## src/rtl/rf_write_scheduler.sv

```systemverilog
// rf_write_scheduler
//   Shares the single register-file write port between the pipeline
//   write-back stage (WB) and the multi-cycle load/multiply unit (MCU).
//   It also keeps a busy scoreboard of registers with outstanding MCU writes
//   and flags read/write hazards to the issue stage.
//
// Ports:
//   clk, rst                    clock (rising edge), async active-low reset
//   wb_en/wb_dest/wb_data       WB write request; wb_ready = accepted this cycle
//   mcu_valid/mcu_dest/mcu_data MCU write request; mcu_ready = accepted this cycle
//   alloc_en/alloc_dest         issue stage dispatches a multi-cycle op to alloc_dest
//   chk_src1/chk_src2/chk_dest  registers of the instruction being issued
//   hazard                      combinational: one of the chk registers is busy
//   rf_we/rf_dest/rf_data       registered register-file write port (1-cycle latency)
//   busy_cnt                    registered number of busy scoreboard entries
//
// Optional feature (macro RF_STARVE_GUARD_EN):
//   After STARVE_LIMIT consecutive MCU wait cycles, WB is stalled for one
//   cycle and the MCU is granted. Without the macro WB has strict priority.
module rf_write_scheduler #(
    parameter int unsigned DATA_W = 32,
    parameter int unsigned NREG   = 16
`ifdef RF_STARVE_GUARD_EN
    ,
    parameter int unsigned STARVE_LIMIT = 4
`endif
) (
    input  logic              clk,
    input  logic              rst,
    input  logic              wb_en,
    input  logic [3:0]        wb_dest,
    input  logic [DATA_W-1:0] wb_data,
    output logic              wb_ready,
    input  logic              mcu_valid,
    input  logic [3:0]        mcu_dest,
    input  logic [DATA_W-1:0] mcu_data,
    output logic              mcu_ready,
    input  logic              alloc_en,
    input  logic [3:0]        alloc_dest,
    input  logic [3:0]        chk_src1,
    input  logic [3:0]        chk_src2,
    input  logic [3:0]        chk_dest,
    output logic              hazard,
    output logic              rf_we,
    output logic [3:0]        rf_dest,
    output logic [DATA_W-1:0] rf_data,
    output logic [4:0]        busy_cnt
);

    localparam int unsigned CNT_W = 5;

    logic              guard_c;
    logic              grant_wb;
    logic              grant_mcu;
    logic [NREG-1:0]   busy_q;
    logic [NREG-1:0]   set_mask;
    logic [NREG-1:0]   clr_mask;
    logic [NREG-1:0]   busy_nxt;
    logic [CNT_W-1:0]  cnt_nxt;

`ifdef RF_STARVE_GUARD_EN
    logic [2:0] starve_q;

    // Guard fires while the MCU is still waiting and has hit the limit.
    assign guard_c = mcu_valid && (starve_q == 3'(STARVE_LIMIT));

    // Consecutive MCU wait cycles; cleared on grant or when MCU goes idle.
    always_ff @(posedge clk or negedge rst) begin
        if (!rst) begin
            starve_q <= 3'd0;
        end else if (grant_mcu || !mcu_valid) begin
            starve_q <= 3'd0;
        end else if (!mcu_ready) begin
            starve_q <= starve_q + 3'd1;
        end
    end
`else
    assign guard_c = 1'b0;
`endif

    // Arbitration: WB first unless the starve guard stalls it.
    always_comb begin
        wb_ready  = !guard_c;
        mcu_ready = guard_c || !wb_en;
        grant_wb  = wb_en && wb_ready;
        grant_mcu = mcu_valid && mcu_ready && !grant_wb;
    end

    // Next scoreboard: clear on MCU grant, then set on alloc so set wins.
    always_comb begin
        set_mask = '0;
        clr_mask = '0;
        if (alloc_en) begin
            set_mask[alloc_dest] = 1'b1;
        end
        if (grant_mcu) begin
            clr_mask[mcu_dest] = 1'b1;
        end
        busy_nxt = (busy_q & ~clr_mask) | set_mask;
        // Population count is bounded by NREG, so it can never wrap.
        cnt_nxt = '0;
        for (int unsigned i = 0; i < NREG; i++) begin
            cnt_nxt = cnt_nxt + CNT_W'(busy_nxt[i]);
        end
    end

    assign hazard = busy_q[chk_src1] | busy_q[chk_src2] | busy_q[chk_dest];

    // Scoreboard and busy count registers.
    always_ff @(posedge clk or negedge rst) begin
        if (!rst) begin
            busy_q   <= '0;
            busy_cnt <= '0;
        end else begin
            busy_q   <= busy_nxt;
            busy_cnt <= cnt_nxt;
        end
    end

    // Registered write port; dest/data hold when nothing is granted.
    always_ff @(posedge clk or negedge rst) begin
        if (!rst) begin
            rf_we   <= 1'b0;
            rf_dest <= '0;
            rf_data <= '0;
        end else begin
            rf_we <= grant_wb || grant_mcu;
            if (grant_wb) begin
                rf_dest <= wb_dest;
                rf_data <= wb_data;
            end else if (grant_mcu) begin
                rf_dest <= mcu_dest;
                rf_data <= mcu_data;
            end
        end
    end

endmodule

```

## config.mk

```make
export PLATFORM = ihp-sg13g2
export DESIGN_NAME = rf_write_scheduler
export DESIGN_NICKNAME = d
export VERILOG_FILES = /design/src/rtl/rf_write_scheduler.sv
export SDC_FILE = /design/constraint.sdc
export NUM_CORES = 1
export LEC_CHECK = 0
export ABC_AREA = 1
export BUFFER_PORTS_ARGS = -buffer_cell sg13g2_buf_2
export CAP_MARGIN = 10
export CORE_MARGIN = 35
export CORE_UTILIZATION = 57
export CTS_BUF_LIST = sg13g2_buf_8
export DETAILED_ROUTE_END_ITERATION = 12
export GPL_TIMING_DRIVEN = 0
export MAX_ROUTING_LAYER = Metal4
export PLACE_DENSITY = 0.89
export SYNTH_ARGS = -nofsm -noshare
export SYNTH_HDL_FRONTEND = slang
export SYNTH_SLANG_ARGS = --single-unit
export TNS_END_PERCENT = 30
```

## constraint.sdc

```tcl
create_clock -name clk -period 5.4 [get_ports clk]
set_clock_uncertainty 0.2 [all_clocks]
set_input_delay 0.54 -clock clk [delete_from_list [all_inputs] [get_ports clk]]
set_output_delay 0.54 -clock clk [all_outputs]
set_load 0.01 [all_outputs]
```

* Word level (Yosys, flattened, before mapping) *
Index checks and enable logic that the tools add are counted.

word-level totals
  bits in registers = 58
  bits of input ports = 93
  word-level logic and storage cells = 55

operators by class
  reduce and logical (&&, ||, !) cells = 7
  bitwise logic cells = 5
  order comparisons = 7
  add/subtract/negate cells = 15
  multiplexer cells = 16

operators with widths
  kind                  number
  $mux W32              2
  $add A5 B1 Y5         11
  $mux W16              2
  $lt A4 B5 Y1 const B  5
  $and A16 B16 Y16      1
  $not A16 Y16          1
  $or A16 B16 Y16       1
  $bmux W1 S4           3
  $demux W1 S4          2
  $ge A4 B1 Y1 const B  2
  $mux W4               2
  $add A4 B1 Y5         1
  $mux W1               5
  $add A3 B1 Y4         1
  $logic_and A1 B1 Y1   4
  $add A2 B1 Y3         1
  $add A1 B1 Y2         1
  $or A1 B1 Y1          2
  $reduce_bool A2 Y1    1
  $logic_not A1 Y1      1
  $logic_or A1 B1 Y1    1

* Longest topological paths before layout *
Gate-level depths: netlist (run 1).

  word-level depth = 23
  mapped depth = 26

* Worst setup path before layout (run 1) *
Ideal clock, no wire load.

  path type = input -> register
  start = input wb_en
  end = register busy_cnt[3]
  path buffers = 0
  arrival = 2.053 ns
  data required time = 5.080 ns
  setup time = 0.120 ns
  stages on the path = 21
  slack = 3.027 ns
  cells stage by stage = inv_4 nand2_2 nor2_2 nand2_2 nand2_1 o21ai_1 nand2_2 nand3_1 nand2_1 nand2_2 nand2_2 nand2_2 nand2_1 nand3_1 nand2_2 nand2_2 nand3_1 nand3_1 o21ai_1 nand3_1 nand2_2

on the way
  elaborated cells between the ends (all ways) = 22
  those cells by class = 15 x add/sub; 1 x mux; 3 x bitwise; 3 x reduce/logical

RTL lines
  element                       RTL line  source
  start: declaration            30        input logic wb_en,
  $logic_not A1 Y1 *            84, 86
  $logic_and A1 B1 Y1           86        grant_mcu = mcu_valid && mcu_ready && !grant_wb;
  $logic_and A1 B1 Y1 *         86
  $mux W16 *                    96        if (grant_mcu) begin
  $not A16 Y16 *                99        busy_nxt = (busy_q & ~clr_mask) | set_mask;
  $and A16 B16 Y16 *            99
  $or A16 B16 Y16 *             99
  net busy_nxt[11]              58        logic [NREG-1:0] busy_nxt;
  $add A5 B1 Y5 * (5 in a row)  103       cnt_nxt = cnt_nxt + CNT_W'(busy_nxt[i]);
  net cnt_nxt[3]                59        logic [CNT_W-1:0] cnt_nxt;
  end signal: assignment        116       busy_cnt <= cnt_nxt;
  end: declaration              47        output logic [4:0] busy_cnt

Mark *: on every way through the listed nets, which the timed path passes. The rest lies on a longest branch.
A chain may end at the register's enable or synchronous reset.

* Worst setup path in the final report (run 1) *
  start = input alloc_dest[1]
  end = register busy_cnt[3]

on the way
  longest elaborated chain between the ends = 21
  elaborated cells between the ends (all ways) = 22
  those cells by class = 15 x add/sub; 2 x order compare; 3 x mux; 1 x bitwise; 1 x reduce/logical

ends and longest elaborated chain
  element                                                             RTL line  source
  start: declaration                                                  39        input logic [3:0] alloc_dest,
  $lt A4 B5 Y1 (implied by the code) or $ge A4 B1 Y1 (tied branches)  94        set_mask[alloc_dest] = 1'b1;
  $logic_and A1 B1 Y1 (implied by the code)                           94
  $mux W1 (implied by the code)                                       94
  $demux W1 S4 *                                                      94
  $mux W16 *                                                          93        if (alloc_en) begin
  $or A16 B16 Y16 *                                                   99
  $add A1 B1 Y2                                                       103
  $add A2 B1 Y3                                                       103
  $add A3 B1 Y4                                                       103
  $add A4 B1 Y5                                                       103
  $add A5 B1 Y5 (10 in a row)                                         103
  $add A5 B1 Y5 *                                                     103
  net cnt_nxt[3]                                                      59

Marked as above.

==> impl_metrics.ini, run 1 <==
[clock_tree]
post_cts_resized = 0
cts.htree.levels = 4
worstSkewPairLatency_ps = 220
numCtsBuffers = 17
cts.path.max_buffers = 2
ctsHoldBuffers = 0
cts_tree = done
cts_sinks = 58
root_buffer = buf_8
postCtsSetupRepairBufs = 0
clk_pin_slew_worst_paths_ps = 30

[route]
avgRoutedWirePerCell_um = 27.4
vias = 4166
drtPass1Iterations = 4
drt_iter0_drc = 390
drtAntennaViolNets = 0
drcViolationCount = 0
avgViaCountPerCell = 5.90
wl_um = 19300

[power_and_ir_drop]
p_comb_frac = 0.295
switchingPower_uw = 426
pwr-share-seq = 0.466
switching_share = 0.285
p_leak_uw = 0.218
p_per_area_nw_per_um2 = 177
p_int_uw = 1070
clkPwrFrac = 0.240
vdd_drop_max_v = 0.00293

[floorplan]
tap-cell-count = 0
pin_count = 138
rows = 27
design.die.area_um2 = 31600
initial_core_util = 0.602
fp.dieH_um = 178
fp.dieW_um = 178
core_area_um2 = 11000

[synth]
synthMuxAreaShare = 0
synthesis.nets = 616
syn-instance-count = 523
synth_seq_cells = 58
synth_compound_area_frac = 0.102
yosys.area_share.simple = 0.386
ys_warn_count = 1
syn_area_um2 = 6600
synth.yosys.seq_area_share = 0.430
synth_area_per_cell_um2 = 12.6
synth-xor-area-share = 0.0132
synth_comb_area_leader = simple AND/OR/NAND/NOR gates
ys_types = 22

[final_layout]
fillers = 492
drive_above_1_share = 0.259
nets = 795
antenna_cells = 0
syn2layout_area_growth_pct = 27.8
final_cell_mix = nand2_1 (174), buf_2 (134), nand3_1 (72), inv_1 (61), dfrbpq_1 (58)
fin_util = 0.769
stdcell_count = 706
layout.area.seq_um2 = 2840
multiInputGateArea_um2 = 3310
layout_commonest_cell = nand2_1

[worst_setup_path]
crit_chain = buf_2 -> inv_2 -> nand3_1 -> inv_1 -> nand2_1 -> inv_1 -> a21oi_1 -> nand2_1 -> nand3_1 -> nand3_1 -> nand3_1 -> nand3_1 -> nand3_1 -> nand2_2 -> nand2_2 -> nand3_1 -> nand3_1 -> o21ai_1 -> nand3_1 -> nand2_2
cp_max_fo = 3
cp-end-kind = flop
critPathKind = input pin to flop
cp.required_ps = 5300
crit_top_cell = nand3_1
arrival_ps = 2590
cp_slowest_stage_delay_ps = 240
crit_path_top_delay_cell = o21ai_1
worst_setup_path_start_kind = input pin

[timing]
fanout_violations = 1
relSlewSlack = 0.890
fmax_ghz = 0.372
tns_ps = 0
final_max_slew_viol_count = 0
min_period_ps = 2690
finalCritPeriodShare = 0.498
worstMarginPinSlew_ps = 276
whs_ps = 115
layout_setup_ws_ps = 2710
hold_viol = 0
setup_violations = 0
rsz0062_at_grt = no

[global_routing]
grtUsageTotal = 0.115
antenna_found_initial = 0
top_usage_layer = Metal2
grtUsagemetal4 = 0.00575
grt_pass1_vias = 4023
grt_pass1_wl_um = 28900
metal3_usage = 0.114
grt_use_metal2 = 0.224
overflow = 0
grt_max_degree = 17

[outcome]
violations = fanout limit
status = finished, violations left

[placement]
place.gp.congestion = 0.713
io_buffer_count = 134
post-place-cells = 683
post-place-ws_ps = 2590
hpwlAfterDp_um = 16500

[job]
drv_cap = 0

[hold_path]
hp-class = flop to flop
[synth_stat cells (all sizes together)]
| cell type | count | area, um^2 |
|---|---|---|
| nor2b | 4 | 36.3 |
| buf | 18 | 131 |
| inv | 57 | 318 |
| o21ai | 27 | 245 |
| nand3 | 72 | 653 |
| and2 | 2 | 18.1 |
| nand3b | 6 | 76.2 |
| dfrbpq | 58 | 2840 |
| nand2 | 196 | 1500 |
| nand4 | 1 | 10.9 |
| a22oi | 10 | 108 |
| nand2b | 1 | 9.07 |
| tiehi | 1 | 7.26 |
| xor2 | 1 | 14.5 |
| a21oi | 34 | 319 |
| nor2 | 30 | 240 |
| xnor2 | 5 | 72.6 |
[final cells by class]
class                           count  share of cell area
Clock buffer                       17              0.0475
Clock inverter                      6             0.00387
Buffer                             18              0.0155
Tie cell                            1            0.000860
Multi-Input combinational cell    389               0.392
Inverter                           57              0.0376
Sequential cell                    58               0.337
Timing Repair Buffer              160               0.166
[power by group through the flow]
stage	sequential (uW)	combinational (uW)	clock, uW
floorplan	702	288	0
global placement	699	405	0
detailed placement	701	434	0
CTS	697	441	361
global route	702	496	379
finish	698	441	359
[worst paths after layout]
| check | start | endpoint | slack, ps | depth (start not counted) |
|---|---|---|---|---|
| worst max-delay path | alloc_dest[1] | busy_cnt[3] | 2710 | 20 |
| worst min-delay path | rf_data[1] | rf_data[1] | 120 | 2 |
| worst max register to register | busy_q[0] | busy_cnt[3] | 3180 | 15 |
| worst min register to register | rf_data[1] | rf_data[1] | 120 | 2 |
| max in group asynchronous | rst | rf_data[4] | 3740 | 5 |
| min in group asynchronous | rst | rf_data[23] | 580 | 3 |
[registers in the layout, indices dropped and copies added, names as in the netlist]
register / cells
rf_data: 32
busy_q: 16
busy_cnt: 5
rf_dest: 4
rf_we: 1
[layer usage]
metal | vias to the layer above | part of all wire | wire length (um)
Metal2 | 1889 | 0.54 | 10500
Metal1 | 2097 | - | -
Metal3 | 180 | 0.40 | 7660
Metal4 | 0 | 0.063 | 1220
Metal5 | - | 0 | 0
[stage by stage]
stage | power, uW | area (um^2)
floorplan | 990 | 6600
global placement | 1100 | 7820
detailed placement | 1140 | 8010
CTS | 1500 | 8440
global route | 1580 | 8440
finish | 1500 | 8440
[worst max-delay path, delay by kind of cell]
family          cells  cell delay [ps]
simple gates       14             1540
compound gates      2              280
buf+inv             4              230
[cells by family (layout without fill, tap and decap cells)]
kind of cell,after synthesis,in the layout
other cells,1,1
flops,58,58
buf+inv,75,258
compound gates,71,71
simple gates,312,312
xor+xnor,6,6
(Power assumes the default switching activity.)
==> inputs of run 2 (changes only) <==
--- a/config.mk
+++ b/config.mk
@@ -9,12 +9,12 @@
 export BUFFER_PORTS_ARGS = -buffer_cell sg13g2_buf_2
 export CAP_MARGIN = 10
 export CORE_MARGIN = 35
-export CORE_UTILIZATION = 57
+export CORE_UTILIZATION = 48
 export CTS_BUF_LIST = sg13g2_buf_8
 export DETAILED_ROUTE_END_ITERATION = 12
 export GPL_TIMING_DRIVEN = 0
 export MAX_ROUTING_LAYER = Metal4
-export PLACE_DENSITY = 0.89
+export PLACE_DENSITY = 0.8
 export SYNTH_ARGS = -nofsm -noshare
 export SYNTH_HDL_FRONTEND = slang
 export SYNTH_SLANG_ARGS = --single-unit
==> constraint.sdc (replaced) <==
create_clock -name clk -period 2.34 [get_ports clk]
set_clock_uncertainty 0.2 [all_clocks]
set_input_delay 0.234 -clock clk [delete_from_list [all_inputs] [get_ports clk]]
set_output_delay 0.234 -clock clk [all_outputs]
set_load 0.01 [all_outputs]
==> run 2 against run 1 <==
  * The flow still finishes with violations (fanout limit)
  * Critical path depth up 1
  * Utilization down 6.6 points
  * Worst hold slack worse by 110 ps
  * Total power up 140%
  * Clock power up 130%
  * Sequential cell count unchanged
  * Clock-buffer cell count unchanged
  * Global-route usage down 1.0 points
  * First-iteration DRC count down 29%
  * Largest cell class unchanged
==> impl_metrics.ini, run 2 (synthesis gave the netlist of run 1 again) <==
[route]
avgRoutedWirePerCell_um = 27.6
drtPass1Iterations = 4
drcViolationCount = 0
wl_metal4_um = 1430
avgViaCountPerCell = 5.79
wl_um = 21000
drt_iter0_drc = 277
wl_metal3_um = 7740
wl_metal2_um = 11800
drtAntennaViolNets = 0
vias = 4407

[final_layout]
reg_top3 = rf_data (32), busy_q (16), busy_cnt (5)
top_register = rf_data
final_cell_mix = nand2_1 (161), buf_2 (132), nand3_1 (72), inv_1 (61), dfrbpq_1 (58)
antenna_cells = 0
fin_util = 0.704
drive_above_1_share = 0.263
syn2layout_area_growth_pct = 41.5
final_area_um2 = 9340
layout_commonest_cell = nand2_1
largest_reg_flops = 32
nets = 850

[placement]
place.gp.congestion = 0.691
hpwlAfterDp_um = 16400
post-place-ws_ps = -142
place_area_um2 = 7990
io_buffer_count = 134

[global_routing]
antenna_found_initial = 0
grt_pass1_wl_um = 29700
grt_max_degree = 17
grtUsageTotal = 0.105
overflow = 0
grt_pass1_vias = 4174

[floorplan]
rows = 30
fp.dieH_um = 187
pin_count = 138
initial_core_util = 0.497
design.die.area_um2 = 35100
fp.dieW_um = 187
tap-cell-count = 0
core_area_um2 = 13300

[worst_setup_path]
reg2reg_to = busy_cnt[3]
cp-end-kind = flop
arrival_ps = 2130
cp.required_ps = 2250
critPathKind = input pin to flop
startpoint = alloc_en
cp_max_fo = 5
rr_worst_depth = 19
regToRegStartpoint = busy_q[13]
rrSetupSlack_ps = 290
worst_setup_path_start_kind = input pin
endpoint = busy_cnt[3]

[timing]
min_period_ps = 2220
worstMarginPinSlew_ps = 237
hold_viol = 0
setup_violations = 0
layout_setup_ws_ps = 122
finalCritPeriodShare = 0.948
tns_ps = 0
fmax_ghz = 0.451
fanout_violations = 1
final_max_slew_viol_count = 0
rsz0062_at_grt = yes
relSlewSlack = 0.906

[clock_tree]
worstSkewPairLatency_ps = 220
cts_tree = done
cts.htree.levels = 4
cts.path.max_buffers = 2
cts_sinks = 58
numCtsBuffers = 17
root_buffer = buf_8
clk_pin_slew_worst_paths_ps = 30

[outcome]
status = finished, violations left
violations = fanout limit

[hold_path]
whs_path_depth = 3
hp-class = input pin to flop

[power_and_ir_drop]
vdd_drop_max_v = 0.00851
p_leak_uw = 0.322
p_per_area_nw_per_um2 = 383

[job]
drv_cap = 0
## run 2: cell count changes in the layout (fill, tap and decap cells not counted)
cell	delta
buf_8	+1
nor2_2	+4
dlygate4sd3_1	+42
buf_1	+13
nand2_1	-13
buf_2	-2
nand2_2	+13
buf_16	+1
inv_8	+1
inv_2	-1
nor2_1	-4
## run 2: critical path: stages
cell	delay, ps
buf_2	80
nand3_1	130
buf_1	100
o21ai_1	180
inv_1	80
nand2_2	50
nand3_1	130
nand2_1	70
nand2_2	60
nand2_2	60
nand2_2	60
nand2_2	30
nand3_1	120
nand3_1	80
nand2_1	80
nand2_2	40
nand3_1	130
o21ai_1	220
nand2_2	100
nand2_2	50
nand2_2	40
## run 2: report_power, final
group | internal (uW) | total (uW) | switching [uW]
Sequential | 1540 | 1610 | 66.3
Combinational | 475 | 1130 | 655
Clock | 534 | 836 | 301
Total | 2550 | 3580 | 1020
## run 2: worst min-delay path by stage
| stage | start | to | slack (ps) |
|---|---|---|---|
| after global routing | wb_data[14] | rf_data[14] | 1 |
| after floorplan | busy_q[13] | busy_q[13] | 120 |
| after CTS | wb_data[19] | rf_data[19] | 1 |
| final | wb_data[14] | rf_data[14] | 9 |
| after global placement | rf_data[12] | rf_data[12] | 100 |
| after detailed placement | rf_data[22] | rf_data[22] | 110 |
## run 2: per-stage QoR
step	hold slack [ps]	instances	power (uW)
floorplan	119	523	2280
global placement	105	657	2560
detailed placement	109	681	2620
CTS	1.08	739	3510
global route	0.955	761	3780
finish	8.65	761	3580
## run 2: cell type report
type / count / area [um^2]
repair buffers: 215 / 2240
flip-flops and latches: 58 / 2840
clock buffers: 17 / 401
tie cells: 1 / 7.26
fillers: 632 / 3940
multi-input cells: 389 / 3370
plain buffers: 18 / 131
clock inverters: 6 / 32.7
inverters: 57 / 328
## run 2: what timing repair did
item	CTS	global route
setup endpoints to repair	0	3
setup buffers	0	15
resized for setup	0	23
endpoints found under the hold margin	25	5
hold buffers	35	7
## run 2: layer usage
layer   part of all wire  up-vias  GRT usage
Metal1                 -     2193          -
Metal2              0.56     1998      0.211
Metal3              0.37      216      0.102
Metal4             0.068        0    0.00146
Metal5                 0        -          -
==> inputs of run 3 (changes only) <==
--- a/config.mk
+++ b/config.mk
@@ -15,6 +15,7 @@
 export GPL_TIMING_DRIVEN = 0
 export MAX_ROUTING_LAYER = Metal4
 export PLACE_DENSITY = 0.8
+export SETUP_SLACK_MARGIN = 0.2
 export SYNTH_ARGS = -nofsm -noshare
 export SYNTH_HDL_FRONTEND = slang
 export SYNTH_SLANG_ARGS = --single-unit
==> run 3 against run 2 <==
  * Sequential power is essentially flat
  * Fmax up 1.2%
  * Global-route usage increased by 0.13 points
  * Critical path depth is 3 lower
  * Combinational power hardly changed
  * The flow still finishes with violations (fanout limit)
  * Routed wire length up 0.19%
  * First-iteration DRC count up 18%
==> impl_metrics.ini, run 3 (synthesis gave the netlist of run 1 again) <==
[route]
wl_metal3_um = 7840
wl_metal2_um = 11900
drt_iter0_drc = 327
vias = 4378
avgRoutedWirePerCell_um = 27.5
avgViaCountPerCell = 5.72
wl_um = 21000
drtAntennaViolNets = 0
wl_metal4_um = 1280
drtPass1Iterations = 4
drcViolationCount = 0

[final_layout]
nets = 854
layout_commonest_cell = nand2_1
fin_util = 0.704
largest_reg_flops = 32
final_cell_mix = nand2_1 (166), buf_2 (131), nand3_1 (72), buf_1 (62), inv_1 (61)
reg_top3 = rf_data (32), busy_q (16), busy_cnt (5)
antenna_cells = 0
top_register = rf_data
drive_above_1_share = 0.254
final_area_um2 = 9340
syn2layout_area_growth_pct = 41.5

[power_and_ir_drop]
vdd_drop_max_v = 0.00835
total_power_uw = 3570
p_leak_uw = 0.320
p_per_area_nw_per_um2 = 382

[timing]
layout_setup_ws_ps = 149
fmax_ghz = 0.456
relSlewSlack = 0.905
tns_ps = 0
setup_violations = 0
worstMarginPinSlew_ps = 239
rsz0062_at_grt = yes
final_max_slew_viol_count = 0
fanout_violations = 1
hold_viol = 0
min_period_ps = 2190
finalCritPeriodShare = 0.936

[clock_tree]
cts_tree = done
root_buffer = buf_8
clk_pin_slew_worst_paths_ps = 30
worstSkewPairLatency_ps = 220
cts.htree.levels = 4
cts.path.max_buffers = 2
cts_sinks = 58
numCtsBuffers = 17

[hold_path]
hp-class = input pin to flop
min-delay-start = wb_data[14]

[worst_setup_path]
cp_slowest_stage_delay_ps = 210
cp-end-kind = flop
crit_path_top_delay_cell = o21ai_1
regToRegStartpoint = busy_q[1]
cp_top_family = simple AND/OR/NAND/NOR gates
worst_setup_path_start_kind = input pin
arrival_ps = 2100
crit_top_cell = nand3_1
worst-path-buf-inv = 3
startpoint = alloc_en
cp_max_fo = 5
cp.required_ps = 2250
critPathKind = input pin to flop
crit_chain = buf_4 -> nand3_1 -> buf_1 -> o21ai_1 -> inv_1 -> nand2_2 -> nand3_1 -> nand3_1 -> nand2_2 -> xnor2_1 -> nand2_2 -> nand3_1 -> nand2_1 -> nand2_2 -> nand3_1 -> o21ai_1 -> nand3_1 -> nand2_2

[floorplan]
core_area_um2 = 13300
initial_core_util = 0.497
design.die.area_um2 = 35100
pin_count = 138
tap-cell-count = 0
rows = 30
fp.dieW_um = 187
fp.dieH_um = 187

[placement]
io_buffer_count = 134
hpwlAfterDp_um = 16400
place_area_um2 = 7990
post-place-ws_ps = -142
place.gp.congestion = 0.691

[global_routing]
overflow = 0
grt_pass1_vias = 4211
grt_pass1_wl_um = 30200
antenna_found_initial = 0
grtUsageTotal = 0.106
grt_max_degree = 17

[outcome]
status = finished, violations left
violations = fanout limit

[job]
drv_cap = 0
[run 3: cell types whose count changed in the layout (fill, tap and decap cells not counted), sizes merged]
cell | previous run | this run
buf | 208 | 213
dlygate4sd3 | 42 | 41
[run 3: timing repair]
action,CTS,global route
pin swaps,18,14
cloned,0,0
setup endpoints to repair,3,5
resized for setup,8,8
hold buffers,35,6
hold endpoints to repair,25,4
setup buffers,12,8
[run 3: path summary, 6_finish.rpt]
path                                to  slack (ps)  depth (start not counted)
min reg2reg                 rf_dest[0]         120                          2
min                        rf_data[14]           9                          3
max in group asynchronous  busy_cnt[0]        1110                          4
max                        busy_cnt[3]         150                         18
max reg2reg                busy_cnt[3]         300                         18
min in group asynchronous   rf_data[7]         150                          2
[run 3: stage by stage]
stage	hold slack, ps	instances
after floorplan	119	523
after global placement	105	657
after detailed placement	109	681
after CTS	1.08	751
after global routing	0.251	765
final	9.47	765
[run 3: metal layers]
| metal | share of wire | track usage | up-vias |
|---|---|---|---|
| Metal1 | - | - | 2203 |
| Metal2 | 0.57 | 0.214 | 1992 |
| Metal3 | 0.37 | 0.104 | 183 |
| Metal4 | 0.061 | 0.000853 | 0 |
| Metal5 | 0 | - | - |
[run 3: power by group]
part,total [uW],switching [uW],internal [uW]
clock network,834,300,534
registers,1610,67.0,1540
logic,1120,648,471
total,3570,1020,2550
[run 3: tightest hold or removal path, delay by kind of cell]
family / cells / cell delay (ps)
AND/OR/NAND/NOR: 2 / 90
buffers and inverters: 1 / 50
[run 3: final cells by class]
| type | instances | area [um^2] |
|---|---|---|
| clock buffer | 17 | 401 |
| buffer | 18 | 131 |
| sequential | 58 | 2840 |
| fill | 636 | 3940 |
| tie | 1 | 7.26 |
| timing repair buffer | 219 | 2260 |
| clock inverter | 6 | 32.7 |
| multi-input combinational | 389 | 3350 |
| inverter | 57 | 325 |
